$ cat config.mk
export PLATFORM = ihp-sg13g2
export DESIGN_NAME = ifetch_flat
export DESIGN_NICKNAME = d
export VERILOG_FILES = /design/src/rtl/cpu_pkg.sv /design/src/rtl/ifetch_if.sv /design/src/rtl/sync_fifo.sv /design/src/rtl/ifetch.sv /design/src/flat_wrapper.sv
export SDC_FILE = /design/constraint.sdc
export NUM_CORES = 1
export LEC_CHECK = 0
export ABC_CLOCK_PERIOD_IN_PS = 2500
export BUFFER_PORTS_ARGS = -buffer_cell sg13g2_buf_2
export CORE_MARGIN = 20
export CORE_UTILIZATION = 40
export CTS_BUF_LIST = sg13g2_buf_4
export DETAILED_ROUTE_END_ITERATION = 8
export SKIP_CTS_REPAIR_TIMING = 1
export SYNTH_ARGS = -nofsm -noshare
export SYNTH_HDL_FRONTEND = slang
export SYNTH_HIERARCHICAL = 1
export SYNTH_SLANG_ARGS = --single-unit
export TNS_END_PERCENT = 10
$ cat constraint.sdc
create_clock -name clk -period 2.5 [get_ports clk]
set_input_delay 0.375 -clock clk [delete_from_list [all_inputs] [get_ports clk]]
set_output_delay 0.375 -clock clk [all_outputs]
set_load 0.03 [all_outputs]
$ cat src/rtl/cpu_pkg.sv
// Shared CPU front-end types and constants.
package cpu_pkg;

    localparam int unsigned XLEN = 32;
    localparam logic [XLEN-1:0] INSTR_NOP        = 32'h0000_0013;
    localparam logic [XLEN-1:0] RESET_PC_DEFAULT = 32'h0000_0000;

    typedef struct packed {
        logic [XLEN-1:0] instr;
        logic [XLEN-1:0] pc;
    } fetch_entry_t;

    // Clear the byte-offset bits so the request address is always word aligned.
    function automatic logic [XLEN-1:0] align_word(input logic [XLEN-1:0] addr);
        return {addr[XLEN-1:2], 2'b00};
    endfunction

endpackage

$ cat src/rtl/ifetch_if.sv
// Fetch-stage bus bundle: imem request/response, execute redirect, decode handoff.
interface ifetch_if;
    import cpu_pkg::*;

    logic            imem_req_valid;
    logic            imem_req_ready;
    logic [XLEN-1:0] imem_req_addr;
    logic            imem_rsp_valid;
    logic [XLEN-1:0] imem_rsp_data;
    logic            redirect_valid;
    logic [XLEN-1:0] redirect_pc;
    logic            instr_valid;
    logic            instr_ready;
    logic [XLEN-1:0] instr;
    logic [XLEN-1:0] instr_pc;
    logic            fetch_fault;

    modport master (
        output imem_req_valid, imem_req_addr, instr_valid, instr, instr_pc, fetch_fault,
        input  imem_req_ready, imem_rsp_valid, imem_rsp_data, redirect_valid, redirect_pc,
               instr_ready
    );

    modport slave (
        input  imem_req_valid, imem_req_addr, instr_valid, instr, instr_pc, fetch_fault,
        output imem_req_ready, imem_rsp_valid, imem_rsp_data, redirect_valid, redirect_pc,
               instr_ready
    );

endinterface

$ cat src/rtl/sync_fifo.sv
// Single-clock FIFO with synchronous flush; storage is reset so the head reads zero.
module sync_fifo #(
    parameter int unsigned WIDTH = 32,
    parameter int unsigned DEPTH = 4
) (
    input  logic                   clk,
    input  logic                   rst_n,
    input  logic                   push,
    input  logic                   pop,
    input  logic                   flush,
    input  logic [WIDTH-1:0]       wdata,
    output logic [WIDTH-1:0]       rdata,
    output logic [$clog2(DEPTH):0] count,
    output logic                   full,
    output logic                   empty
);

    localparam int unsigned AW = $clog2(DEPTH);
    localparam int unsigned CW = AW + 1;

    logic [WIDTH-1:0] mem_q [DEPTH];
    logic [AW-1:0]    wr_ptr_q;
    logic [AW-1:0]    rd_ptr_q;
    logic [CW-1:0]    count_q;
    logic             do_push;
    logic             do_pop;

    always_comb begin
        empty   = (count_q == '0);
        full    = (count_q == CW'(DEPTH));
        do_pop  = pop && !empty;
        do_push = push && (!full || do_pop);
        rdata   = mem_q[rd_ptr_q];
        count   = count_q;
    end

    // Pointers wrap naturally because DEPTH is a power of two.
    always_ff @(posedge clk or negedge rst_n) begin
        if (!rst_n) begin
            for (int unsigned i = 0; i < DEPTH; i++) begin
                mem_q[i] <= '0;
            end
            wr_ptr_q <= '0;
            rd_ptr_q <= '0;
            count_q  <= '0;
        end else if (flush) begin
            wr_ptr_q <= '0;
            rd_ptr_q <= '0;
            count_q  <= '0;
        end else begin
            if (do_push) begin
                mem_q[wr_ptr_q] <= wdata;
                wr_ptr_q        <= wr_ptr_q + AW'(1);
            end
            if (do_pop) begin
                rd_ptr_q <= rd_ptr_q + AW'(1);
            end
            count_q <= count_q + CW'(do_push) - CW'(do_pop);
        end
    end

endmodule

$ cat src/rtl/ifetch.sv
// Instruction fetch stage: owns the PC, issues credit-limited imem requests,
// buffers returned words for decode and handles flushing redirects.
module ifetch
    import cpu_pkg::*;
#(
    parameter logic [XLEN-1:0] RESET_PC = RESET_PC_DEFAULT,
    parameter int unsigned     DEPTH    = 4
) (
    input logic       clk,
    input logic       rst_n,
    ifetch_if.master  bus
);

    localparam int unsigned CW = $clog2(DEPTH) + 1;
    localparam int unsigned SW = CW + 1;
    localparam int unsigned EW = $bits(fetch_entry_t);

    logic [XLEN-1:0] pc_q;
    logic [XLEN-1:0] pc_n;
    logic            req_valid_q;
    logic            req_valid_n;
    logic [CW-1:0]   drop_q;
    logic [CW-1:0]   drop_n;
    logic            fault_q;
    logic            fault_n;

    logic            flush;
    logic            req_fire;
    logic            rsp_push;
    logic            instr_pop;
    logic [SW-1:0]   count_n;
    logic [SW-1:0]   out_n;

    logic [CW-1:0]   fifo_count;
    logic            fifo_full;
    logic            fifo_empty;
    logic [EW-1:0]   fifo_rdata;
    fetch_entry_t    head;
    fetch_entry_t    wr_entry;
    logic [CW-1:0]   pcq_count;
    logic            pcq_full;
    logic            pcq_empty;
    logic [XLEN-1:0] pcq_head;

    // A redirect masks both handshakes in its own cycle.
    assign bus.imem_req_valid = req_valid_q && !bus.redirect_valid;
    assign bus.imem_req_addr  = pc_q;
    assign bus.instr_valid    = !fifo_empty && !bus.redirect_valid;
    assign bus.instr          = head.instr;
    assign bus.instr_pc       = head.pc;
    assign bus.fetch_fault    = fault_q;

    always_comb begin
        head      = fetch_entry_t'(fifo_rdata);
        flush     = bus.redirect_valid;
        req_fire  = bus.imem_req_valid && bus.imem_req_ready;
        instr_pop = bus.instr_valid && bus.instr_ready;
        rsp_push  = bus.imem_rsp_valid && (drop_q == '0) && !flush;
        wr_entry  = '{instr: bus.imem_rsp_data, pc: pcq_head};
    end

    // Next state; request valid is precomputed from next-cycle credits so it is registered.
    always_comb begin
        pc_n    = pc_q;
        drop_n  = drop_q;
        fault_n = fault_q;
        count_n = '0;
        if (flush) begin
            pc_n    = align_word(bus.redirect_pc);
            fault_n = |bus.redirect_pc[1:0];
            // Every request still in flight after this cycle's response belongs to the old stream.
            drop_n  = pcq_count - CW'(bus.imem_rsp_valid);
        end else begin
            if (req_fire) begin
                pc_n = pc_q + XLEN'(4);
            end
            if (bus.imem_rsp_valid && (drop_q != '0)) begin
                drop_n = drop_q - CW'(1);
            end
            count_n = SW'(fifo_count) + SW'(rsp_push) - SW'(instr_pop);
        end
        out_n       = SW'(pcq_count) + SW'(req_fire) - SW'(bus.imem_rsp_valid);
        req_valid_n = !fault_n && ((count_n + out_n) < SW'(DEPTH));
    end

    always_ff @(posedge clk or negedge rst_n) begin
        if (!rst_n) begin
            pc_q        <= RESET_PC;
            req_valid_q <= 1'b0;
            drop_q      <= '0;
            fault_q     <= 1'b0;
        end else begin
            pc_q        <= pc_n;
            req_valid_q <= req_valid_n;
            drop_q      <= drop_n;
            fault_q     <= fault_n;
        end
    end

    sync_fifo #(
        .WIDTH (EW),
        .DEPTH (DEPTH)
    ) u_entry_fifo (
        .clk   (clk),
        .rst_n (rst_n),
        .push  (rsp_push),
        .pop   (instr_pop),
        .flush (flush),
        .wdata (wr_entry),
        .rdata (fifo_rdata),
        .count (fifo_count),
        .full  (fifo_full),
        .empty (fifo_empty)
    );

    // In-flight address queue; never flushed since dropped responses still pop it.
    sync_fifo #(
        .WIDTH (XLEN),
        .DEPTH (DEPTH)
    ) u_pc_queue (
        .clk   (clk),
        .rst_n (rst_n),
        .push  (req_fire),
        .pop   (bus.imem_rsp_valid),
        .flush (1'b0),
        .wdata (pc_q),
        .rdata (pcq_head),
        .count (pcq_count),
        .full  (pcq_full),
        .empty (pcq_empty)
    );

    a_entry_no_overflow: assert property (@(posedge clk) disable iff (!rst_n)
        rsp_push |-> (!fifo_full || instr_pop));
    a_pcq_no_overflow: assert property (@(posedge clk) disable iff (!rst_n)
        req_fire |-> !pcq_full);
    a_rsp_has_request: assert property (@(posedge clk) disable iff (!rst_n)
        bus.imem_rsp_valid |-> !pcq_empty);

endmodule

$ cat src/flat_wrapper.sv
// flat-port wrapper written by rule: the top's interface ports become plain ports
module ifetch_flat import cpu_pkg::*;
#(
    parameter logic [XLEN-1:0] RESET_PC = RESET_PC_DEFAULT,
    parameter int unsigned     DEPTH    = 4
)
  (clk, rst_n, bus_imem_req_valid, bus_imem_req_addr, bus_instr_valid, bus_instr, bus_instr_pc, bus_fetch_fault, bus_imem_req_ready, bus_imem_rsp_valid, bus_imem_rsp_data, bus_redirect_valid, bus_redirect_pc, bus_instr_ready);
  ifetch_if bus_i ();
  input logic clk;
  input logic rst_n;
  output wire logic [$bits(bus_i.imem_req_valid)-1:0] bus_imem_req_valid;
  output wire logic [$bits(bus_i.imem_req_addr)-1:0] bus_imem_req_addr;
  output wire logic [$bits(bus_i.instr_valid)-1:0] bus_instr_valid;
  output wire logic [$bits(bus_i.instr)-1:0] bus_instr;
  output wire logic [$bits(bus_i.instr_pc)-1:0] bus_instr_pc;
  output wire logic [$bits(bus_i.fetch_fault)-1:0] bus_fetch_fault;
  input wire logic [$bits(bus_i.imem_req_ready)-1:0] bus_imem_req_ready;
  input wire logic [$bits(bus_i.imem_rsp_valid)-1:0] bus_imem_rsp_valid;
  input wire logic [$bits(bus_i.imem_rsp_data)-1:0] bus_imem_rsp_data;
  input wire logic [$bits(bus_i.redirect_valid)-1:0] bus_redirect_valid;
  input wire logic [$bits(bus_i.redirect_pc)-1:0] bus_redirect_pc;
  input wire logic [$bits(bus_i.instr_ready)-1:0] bus_instr_ready;
  assign bus_imem_req_valid = bus_i.imem_req_valid;
  assign bus_imem_req_addr = bus_i.imem_req_addr;
  assign bus_instr_valid = bus_i.instr_valid;
  assign bus_instr = bus_i.instr;
  assign bus_instr_pc = bus_i.instr_pc;
  assign bus_fetch_fault = bus_i.fetch_fault;
  assign bus_i.imem_req_ready = bus_imem_req_ready;
  assign bus_i.imem_rsp_valid = bus_imem_rsp_valid;
  assign bus_i.imem_rsp_data = bus_imem_rsp_data;
  assign bus_i.redirect_valid = bus_redirect_valid;
  assign bus_i.redirect_pc = bus_redirect_pc;
  assign bus_i.instr_ready = bus_instr_ready;
  ifetch #(.RESET_PC(RESET_PC), .DEPTH(DEPTH)) u_core (.clk(clk), .rst_n(rst_n), .bus(bus_i));
endmodule
Word level (Yosys, flattened, before mapping)
Index checks and enable logic that the tools add are counted.
{"block": "word_totals", "regBits": 435, "latch_bits": 0, "ram_bits": 0, "romBits": 0, "in_bits": 70, "output_inout_bits": 99, "mem_count": 0}
{"block": "classes", "add_sub_neg": 16, "mul": 0, "div_mod_pow": 0, "order_cmp": 7, "n_eq_ne": 2, "shift": 0, "n_mux": 23, "bitwise": 5, "n_reduce_logical": 32}
{"op": "$bwmux W256", "n": 1}
{"op": "$mux W64", "n": 3}
{"op": "$mux W32", "n": 5}
{"op": "$bmux W64 S2", "n": 1}
{"op": "$bwmux W128", "n": 1}
{"op": "$demux W64 S2", "n": 1}
{"op": "$bmux W32 S2", "n": 1}
{"op": "$demux W32 S2", "n": 1}
{"op": "$add A32 B3 Y32 const B", "n": 1}
{"op": "$logic_and A1 B1 Y1", "n": 14}
{"op": "$ge A3 B3 Y1 const B", "n": 4}
{"op": "$not A2 Y3", "n": 4}
{"op": "$logic_not A3 Y1", "n": 3}
{"op": "$mux W3", "n": 3}
{"op": "$sub A3 B1 Y3", "n": 3}
{"op": "$add A2 B1 Y2 const B", "n": 4}
{"op": "$add A3 B1 Y4", "n": 2}
{"op": "$mux W2", "n": 4}
{"op": "$reduce_bool A2 Y1", "n": 4}
{"op": "$sub A4 B1 Y4", "n": 2}
{"op": "$add A3 B1 Y3", "n": 2}
{"op": "$eq A3 B3 Y1 const B", "n": 2}
{"op": "$logic_not A1 Y1", "n": 6}
{"op": "$lt A3 B1 Y1 const B", "n": 2}
{"op": "10 further kinds", "n": 11}

Depth between registers and ports, before layout
Gate-level depths: netlist of the first run.
{"block": "logic_depth", "depth_word": 10, "mapped_depth": 13}

Hierarchy
The synthesis of the first run kept the hierarchy.
{"mod": "sync_fifo at u_core.u_entry_fifo", "instances": 1, "cells_each": 678, "area_per_inst_um2": 21277.5, "seq_area_each_um2": 12884.1}
{"mod": "sync_fifo at u_core.u_pc_queue", "instances": 1, "cells_each": 368, "area_per_inst_um2": 11044.3, "seq_area_each_um2": 6613.5}
{"mod": "ifetch", "instances": 1, "cells_each": 251, "area_per_inst_um2": 3882.8, "seq_area_each_um2": 1714.6}

Worst setup path before layout of the first run
No wires, ideal clock.
{"block": "synth_path", "path_type": "input -> register", "startpoint": "input bus_redirect_valid", "endpoint": "register u_core/u_entry_fifo/mem_q[153] (netlist bit)", "arrival_ps": 1995, "path_slack_ps": 383, "stages": 13, "n_path_buf": 8, "path_cell_list": "buf_1 -> buf_1 -> buf_1 -> buf_1 -> nor2_1 -> buf_8 -> nand2b_1 -> o21ai_1 -> or4_1 -> buf_8 -> buf_16 -> buf_16 -> mux2_1"}
{"block": "synth_via", "elab_chain_cells": 7, "elab_cells_between_ends": 9, "cone_classes": "bitwise (1); reduce/logical (8)"}
{"item": "start: declaration", "line": "flat_wrapper.sv:20", "text": "input wire logic [$bits(bus_i.redirect_valid)-1:0] bus_redirect_valid;"}
{"item": "$logic_not A1 Y1", "line": "ifetch.sv:48", "text": "assign bus.instr_valid = !fifo_empty && !bus.redirect_valid;"}
{"item": "$logic_and A1 B1 Y1", "line": "ifetch.sv:48"}
{"item": "$logic_and A1 B1 Y1", "line": "ifetch.sv:57", "text": "instr_pop = bus.instr_valid && bus.instr_ready;"}
{"item": "named net u_core.instr_pop", "line": "ifetch.sv:30", "text": "logic instr_pop;"}
{"item": "$logic_and A1 B1 Y1", "line": "sync_fifo.sv:31", "text": "do_pop = pop && !empty;"}
{"item": "$logic_or A1 B1 Y1", "line": "sync_fifo.sv:32", "text": "do_push = push && (!full || do_pop);"}
{"item": "$logic_and A1 B1 Y1", "line": "sync_fifo.sv:32"}
{"item": "$reduce_and A2 Y1 (no source line)"}
{"item": "end signal: indexed assignment", "line": "sync_fifo.sv:52", "text": "mem_q[wr_ptr_q] <= wdata;"}
{"item": "end: declaration", "line": "sync_fifo.sv:21", "text": "logic [WIDTH-1:0] mem_q [DEPTH];"}
The timed path passes the listed nets, and every way through them passes these cells.
A chain may end at the register's enable or synchronous reset.

Final worst setup path of the first run
{"block": "layout_path", "startpoint": "register u_core.pc_q[3], in the netlist u_core/bus.imem_req_addr[3]", "endpoint": "register u_core.pc_q[26], in the netlist u_core/bus.imem_req_addr[26]"}
{"block": "layout_via", "elab_chain_cells": 3}
{"item": "start: declaration", "line": "ifetch.sv:18", "text": "logic [XLEN-1:0] pc_q;"}
{"item": "start signal: assignment", "line": "ifetch.sv:93", "text": "pc_q <= pc_n;"}
{"item": "$add A32 B3 Y32", "line": "ifetch.sv:75", "text": "pc_n = pc_q + XLEN'(4);"}
{"item": "$mux W32", "line": "ifetch.sv:74", "text": "if (req_fire) begin"}
{"item": "$mux W32", "line": "ifetch.sv:68", "text": "if (flush) begin"}
No other way between the ends. The select of a mux whose other input is x is not followed.

==> key figures, run 1 <==
Run status
  – Status: finished with violations
  – Failing checks: fanout limit

STA
  – Setup TNS: 0 ns
  – Setup violations, final: 0
  – Fin. Hold Viols: 0
  – Max-fanout violation count: 1
  – Maximum clock frequency: roughly 450 MHz
  – Pin slew with the least headroom to its limit: between 0.4 and 0.5 ns
  – Tmin final: ~2.2 ns
  – RSZ-0062 raised after global routing: no
  – Final WS setup: between 0.2 and 0.3 ns
  – Fin crit share: between 80% and 90%
  – Final hold slack: about 0.083 ns
  – Worst slew margin relative to its limit: 81.70%
  – Clk_skew: approximately 0.015 ns
  – Fin. max-slew vios: 0

Setup path
  – CP startpoint kind: flip-flop
  – Worst path cell trace: and4_2 > nand4_1 > nor4_2 > nand4_1 > nor2_2 > buf_1 > nand4_1 > xor2_1 > o21ai_1
  – CP required: approximately 2.8 ns
  – Most frequent cell on the critical path: nand4_1
  – Crit path max-delay family: simple AND/OR/NAND/NOR gates
  – CP Capture Type: flip-flop
  – Worst EP arrival: roughly 2.6 ns
  – Critical path's largest stage delay: approximately 0.33 ns
  – Worst setup path startpoint: u_core/bus.imem_req_addr[3]
  – Critical R2R Launch: u_core/bus.imem_req_addr[3]
  – Worst-path cell with the longest stage delay: nand4_1
  – Crit path max fanout: 7
  – Critical path class: flip-flop to flip-flop
  – CP Buf/Inv Count: 1

Floorplanning
  – Die area: roughly 0.12 mm2
  – Io pins: 169
  – Die W: roughly 340 um
  – Initial core utilization: 40.85%
  – Core region area: 0.08859 mm2
  – Tap cells: 0
  – Rows: slightly below 80
  – Chip height: approximately 340 um

Route
  – Drt pass-1 iters: 4
  – DRT iter0 DRCs: 434
  – Vias: 11600
  – WL per Instance: around 37 um
  – Antenna Nets Post-Route: 0
  – Routed wire length: between 60000 and 70000 um
  – Drt drc: 0
  – Avg Vias per Cell: between 6 and 7

Clocking
  – Latest clock arrival within the worst-skew pair: 0.45 ns
  – # H-tree levels: 4
  – Clock Tree Buf Depth: 3
  – CTS sink count: around 430
  – Clock slew at reported path FFs: ~0.05 ns
  – Clock root buffer: buf_4
  – CTS tree: done
  – CTS Buf Count: between 90 and 100

Min path
  – Min-Delay Path Class: input pin to flip-flop
  – Min-delay src: bus_redirect_pc[15]

Cells and area
  – # diodes: 0
  – Fillers: ~5000
  – Most common cell after layout, fill and taps aside: dfrbpq_1
  – Most frequent cells in the layout: 433 x dfrbpq_1, 376 x mux2_1, 197 x buf_1
  – Nets@finish: about 1800
  – Share of post-route cells with drive strength above 1: 18.91%
  – Area delta synth->final: 10.01%
  – Finished Layout Cells: between 1500 and 2000
  – Post-Route Utilization: ~45%

Logic synthesis
  – Ys Warns: 6
  – Avg Cell Area, Syn: roughly 28 um2
  – Post-Syn Area: ~0.036 mm2
  – Cells after Synth: between 1000 and 1500

Placement
  – GPL Wtd Cong: about 0.50
  – Pre-CTS setup slack: 0.06988 ns
  – Placed cell count: 1605
  – Port-buffer cells: ~170
  – HPWL Detailed: about 48000 um

Flow run
  – Maxcap violations: 0

Pwr
  – PwrDens: between 400 and 500 mW/mm2
  – Max VDD drop: 5875 uV
  – Leakage: approximately 3300 nW

Global route
  – First-pass GRT wire length: around 98000 um
  – Antenna violations before repair: 0
  – GRT overflow: 0
  – GRT Total Usage: roughly 7.1%
  – Largest net degree at the start of global routing: 17
  – Vias in the first global route: about 13000
## final timing paths
path,endpoint,slack (ns),depth (start not counted)
hold reg to reg,u_core/u_pc_queue/mem_q[69],0.32,1
hold / removal,u_core/bus.imem_req_addr[15],0.08,3
setup / recovery,u_core/bus.imem_req_addr[26],0.26,9
setup reg to reg,u_core/bus.imem_req_addr[26],0.26,9
max in group asynchronous,u_core/u_pc_queue/mem_q[81],1.19,6
min in group asynchronous,u_core/u_pc_queue/mem_q[11],0.23,1
## power breakdown
group / internal (mW) / total, mW / switching, mW
combinational: 1.06 / 2.16 / 1.10
clock: 1.48 / 3.16 / 1.68
sequential: 10.3 / 10.6 / 0.280
total: 12.9 / 15.9 / 3.06
## flip-flops by register name, indices dropped and copies added (netlist names), 3 cells and up
register	count
u_core/u_entry_fifo/count	3
u_core/u_entry_fifo/mem_q	256
u_core/bus.imem_req_addr	30
u_core/u_pc_queue/count	3
u_core/drop_q	3
u_core/u_pc_queue/mem_q	128
## area by class of cell
class	count	area (um2)	share of cell area, %
inverter	11	59.88	0.1504
tie	11	79.83	0.2005
clock inverter	38	239.5	0.6016
timing repair buffer	392	3280	8.240
multi-input combinational	758	13530	33.99
sequential	433	21210	53.28
clock buffer	97	1408	3.536
## layer usage
layer   global-route usage (%)  part of all wire (%)  wire length [um]
Metal3                   12.37                    48             30330
Metal4                 0.02906                  0.69               442
Metal5                       0                     0                 0
Metal2                   16.42                    52             33050
## tightest hold or removal path: stages
cell	delay [ns]
buf_2	0.06
nand2_1	0.04
o21ai_1	0.04
## metrics by stage
stage / power (mW) / cell area (um2)
6_report: 15.93 / 39810
5_1_grt: 16.47 / 39810
4_1_cts: 16.03 / 39810
3_5_place_dp: 12.93 / 38170
3_3_place_gp: 12.90 / 38160
2_1_floorplan: 12.05 / 36260
Power figures use the tool's default switching activity.
==> run 2, diff against run 1 <==
- ABC_CLOCK_PERIOD_IN_PS: 2500 -> 2700
- CELL_PAD_IN_SITES_DETAIL_PLACEMENT: unset -> 0
- CELL_PAD_IN_SITES_GLOBAL_PLACEMENT: unset -> 1
- PLACE_DENSITY_LB_ADDON: unset -> 0.1
- clock period: 2.5 -> 2.7 ns (I/O delays scaled with it)
==> key figures, run 2 (same netlist as run 1, synthesis figures left out) <==
Setup path
  – Reg2reg path depth: 9
  – Critical R2R Launch: u_core/bus.imem_req_addr[2]
  – CP Buf/Inv Count: 1
  – Crit path max fanout: 8
  – Critical path's largest stage delay: about 0.34 ns
  – Critical path class: flip-flop to flip-flop
  – Crit. path cell count: 9
  – Crit path max-delay family: simple AND/OR/NAND/NOR gates
  – Worst-path cell with the longest stage delay: nand4_1
  – Setup crit end: u_core/bus.imem_req_addr[26]
  – CP Capture Type: flip-flop
  – Crit Reg-Reg Endpoint: u_core/bus.imem_req_addr[26]
  – CP startpoint kind: flip-flop
  – Worst path cell trace: and4_2 > nand4_1 > nor4_2 > nand4_1 > nor2_2 > buf_1 > nand4_1 > xor2_1 > o21ai_1
  – R2R setup slack: ~0.45 ns
  – CP required: 3.02 ns
  – Worst setup path startpoint: u_core/bus.imem_req_addr[2]
  – Worst EP arrival: around 2.6 ns
  – Most frequent cell on the critical path: nand4_1

Clocking
  – Clock slew at reported path FFs: ~0.050 ns
  – CTS sink count: 433
  – CTS tree: done
  – # H-tree levels: 4
  – CTS Buf Count: 96
  – Clock root buffer: buf_4
  – Clock Tree Buf Depth: 3
  – Latest clock arrival within the worst-skew pair: 0.46 ns

Placement
  – GPL Wtd Cong: a little over 0.5
  – HPWL Detailed: approximately 50000 um
  – Post-DP Area: 0.03809 mm2
  – Port-buffer cells: 166

Route
  – Drt drc: 0
  – WL per Instance: 38.10 um
  – DRT iter0 DRCs: 350
  – Vias: ~12000
  – Routed wire length: between 60000 and 70000 um
  – Drt pass-1 iters: 4
  – Avg Vias per Cell: between 6 and 7
  – Antenna Nets Post-Route: 0

Pwr
  – Power Internal: 11.92 mW
  – Combinational share of power: about 14%
  – PwrDens: 371.8 mW/mm2
  – Leakage: between 3000 and 4000 nW
  – P_sw: between 2 and 3 mW
  – Sw frac: 19.39%
  – Max VDD drop: 4094 uV
  – Reg power frac: 66.4%
  – Clock network fraction of design power: 20.1%

Cells and area
  – Most frequent cells in the layout: 433 x dfrbpq_1, 376 x mux2_1, 190 x buf_2
  – Most common cell after layout, fill and taps aside: dfrbpq_1
  – Max reg flops: 256
  – Final Cell Area: 0.03979 mm2
  – Most flops, register: u_core/u_entry_fifo/mem_q
  – Share of post-route cells with drive strength above 1: 19.25%
  – # diodes: 0
  – Nets@finish: roughly 1800
  – Area delta synth->final: 9.947%
  – Post-Route Utilization: 44.91%

STA
  – Maximum clock frequency: between 400 and 500 MHz
  – Clk_skew: 0.02250 ns
  – Tmin final: ~2.3 ns
  – RSZ-0062 raised after global routing: no
  – Fin. max-slew vios: 0
  – Pin slew with the least headroom to its limit: roughly 0.5 ns
  – Setup violations, final: 0
  – Fin crit share: roughly 84%
  – Worst slew margin relative to its limit: roughly four fifths
  – Fin. Hold Viols: 0
  – Setup TNS: 0 ns
  – Max-fanout violation count: 1

Min path
  – Min-Delay Path Class: input pin to flip-flop

Flow run
  – Maxcap violations: 0

Run status
  – Failing checks: fanout limit
  – Status: finished with violations

Global route
  – First-pass GRT wire length: between 90000 and 100000 um
  – GRT Total Usage: under 10%
  – Largest net degree at the start of global routing: 17
  – GRT overflow: 0
  – Antenna violations before repair: 0
  – Vias in the first global route: approximately 13000

Floorplanning
  – Initial core utilization: between 40 and 50%
  – Rows: a little under 80
  – Chip height: ~340 um
  – Die W: between 300 and 400 um
  – Die area: between 0.1 and 0.15 mm2
  – Core region area: 0.08859 mm2
  – Io pins: ~170
  – Tap cells: 0
[run 2: cell types whose count changed in the layout (fill, tap and decap cells not counted), sizes merged]
cell,change
inv,+8
buf,-8
[run 2: how the worst min path moves through the flow]
stage                                    from                              to  slack, ns  cells after the start
2_1_floorplan                u_core/drop_q[2]                u_core/drop_q[2]       0.29                      2
3_3_place_gp           u_core/bus.fetch_fault          u_core/bus.fetch_fault       0.30                      2
3_5_place_dp   u_core/u_entry_fifo/mem_q[174]  u_core/u_entry_fifo/mem_q[174]       0.31                      1
4_1_cts                   bus_redirect_pc[12]    u_core/bus.imem_req_addr[12]       0.06                      3
5_1_grt                   bus_redirect_pc[10]    u_core/bus.imem_req_addr[10]       0.01                      3
6_report                  bus_redirect_pc[16]    u_core/bus.imem_req_addr[16]       0.11                      3
[run 2: final cells by class]
type,count,area (um2)
clock buffers,97,1408
inverters,11,59.88
clock inverters,46,292.1
fillers,4962,48800
tie cells,11,79.83
multi-input cells,758,13530
flip-flops and latches,433,21210
repair buffers,384,3204
[run 2: metrics by stage]
stage	std cells	hold slack, ns	power, mW	setup slack (ns)
2_1_floorplan	1305	0.2903	11.15	0.5527
3_3_place_gp	1597	0.2996	11.98	0.3494
3_5_place_dp	1597	0.3093	11.99	0.2690
4_1_cts	1740	0.06241	14.91	0.3527
5_1_grt	1740	0.01403	15.33	0.1625
6_report	1740	0.1067	14.79	0.4455
[run 2: metal layers]
metal	GRT usage [%]	wire length [um]	vias to the layer above
Metal3	13.06	32270	40
Metal5	0	38	-
Metal1	-	-	6057
Metal2	16.79	33800	5447
Metal4	0	196	2
[run 2: power by group through the flow]
stage | Clock, mW | Combinational, mW | Sequential, mW
after floorplan | 0 | 1.27 | 9.88
after global placement | 0 | 2.04 | 9.94
after detailed placement | 0 | 2.04 | 9.95
after CTS | 3.02 | 2.05 | 9.83
after global routing | 3.28 | 2.17 | 9.87
final | 2.97 | 2.00 | 9.82
[run 2: worst min-delay path: cells and delay by family]
family	cells	cell delay, ns
AND/OR/NAND/NOR	1	0.04
AO/OA/AOI/OAI	1	0.04
buffers and inverters	1	0.06
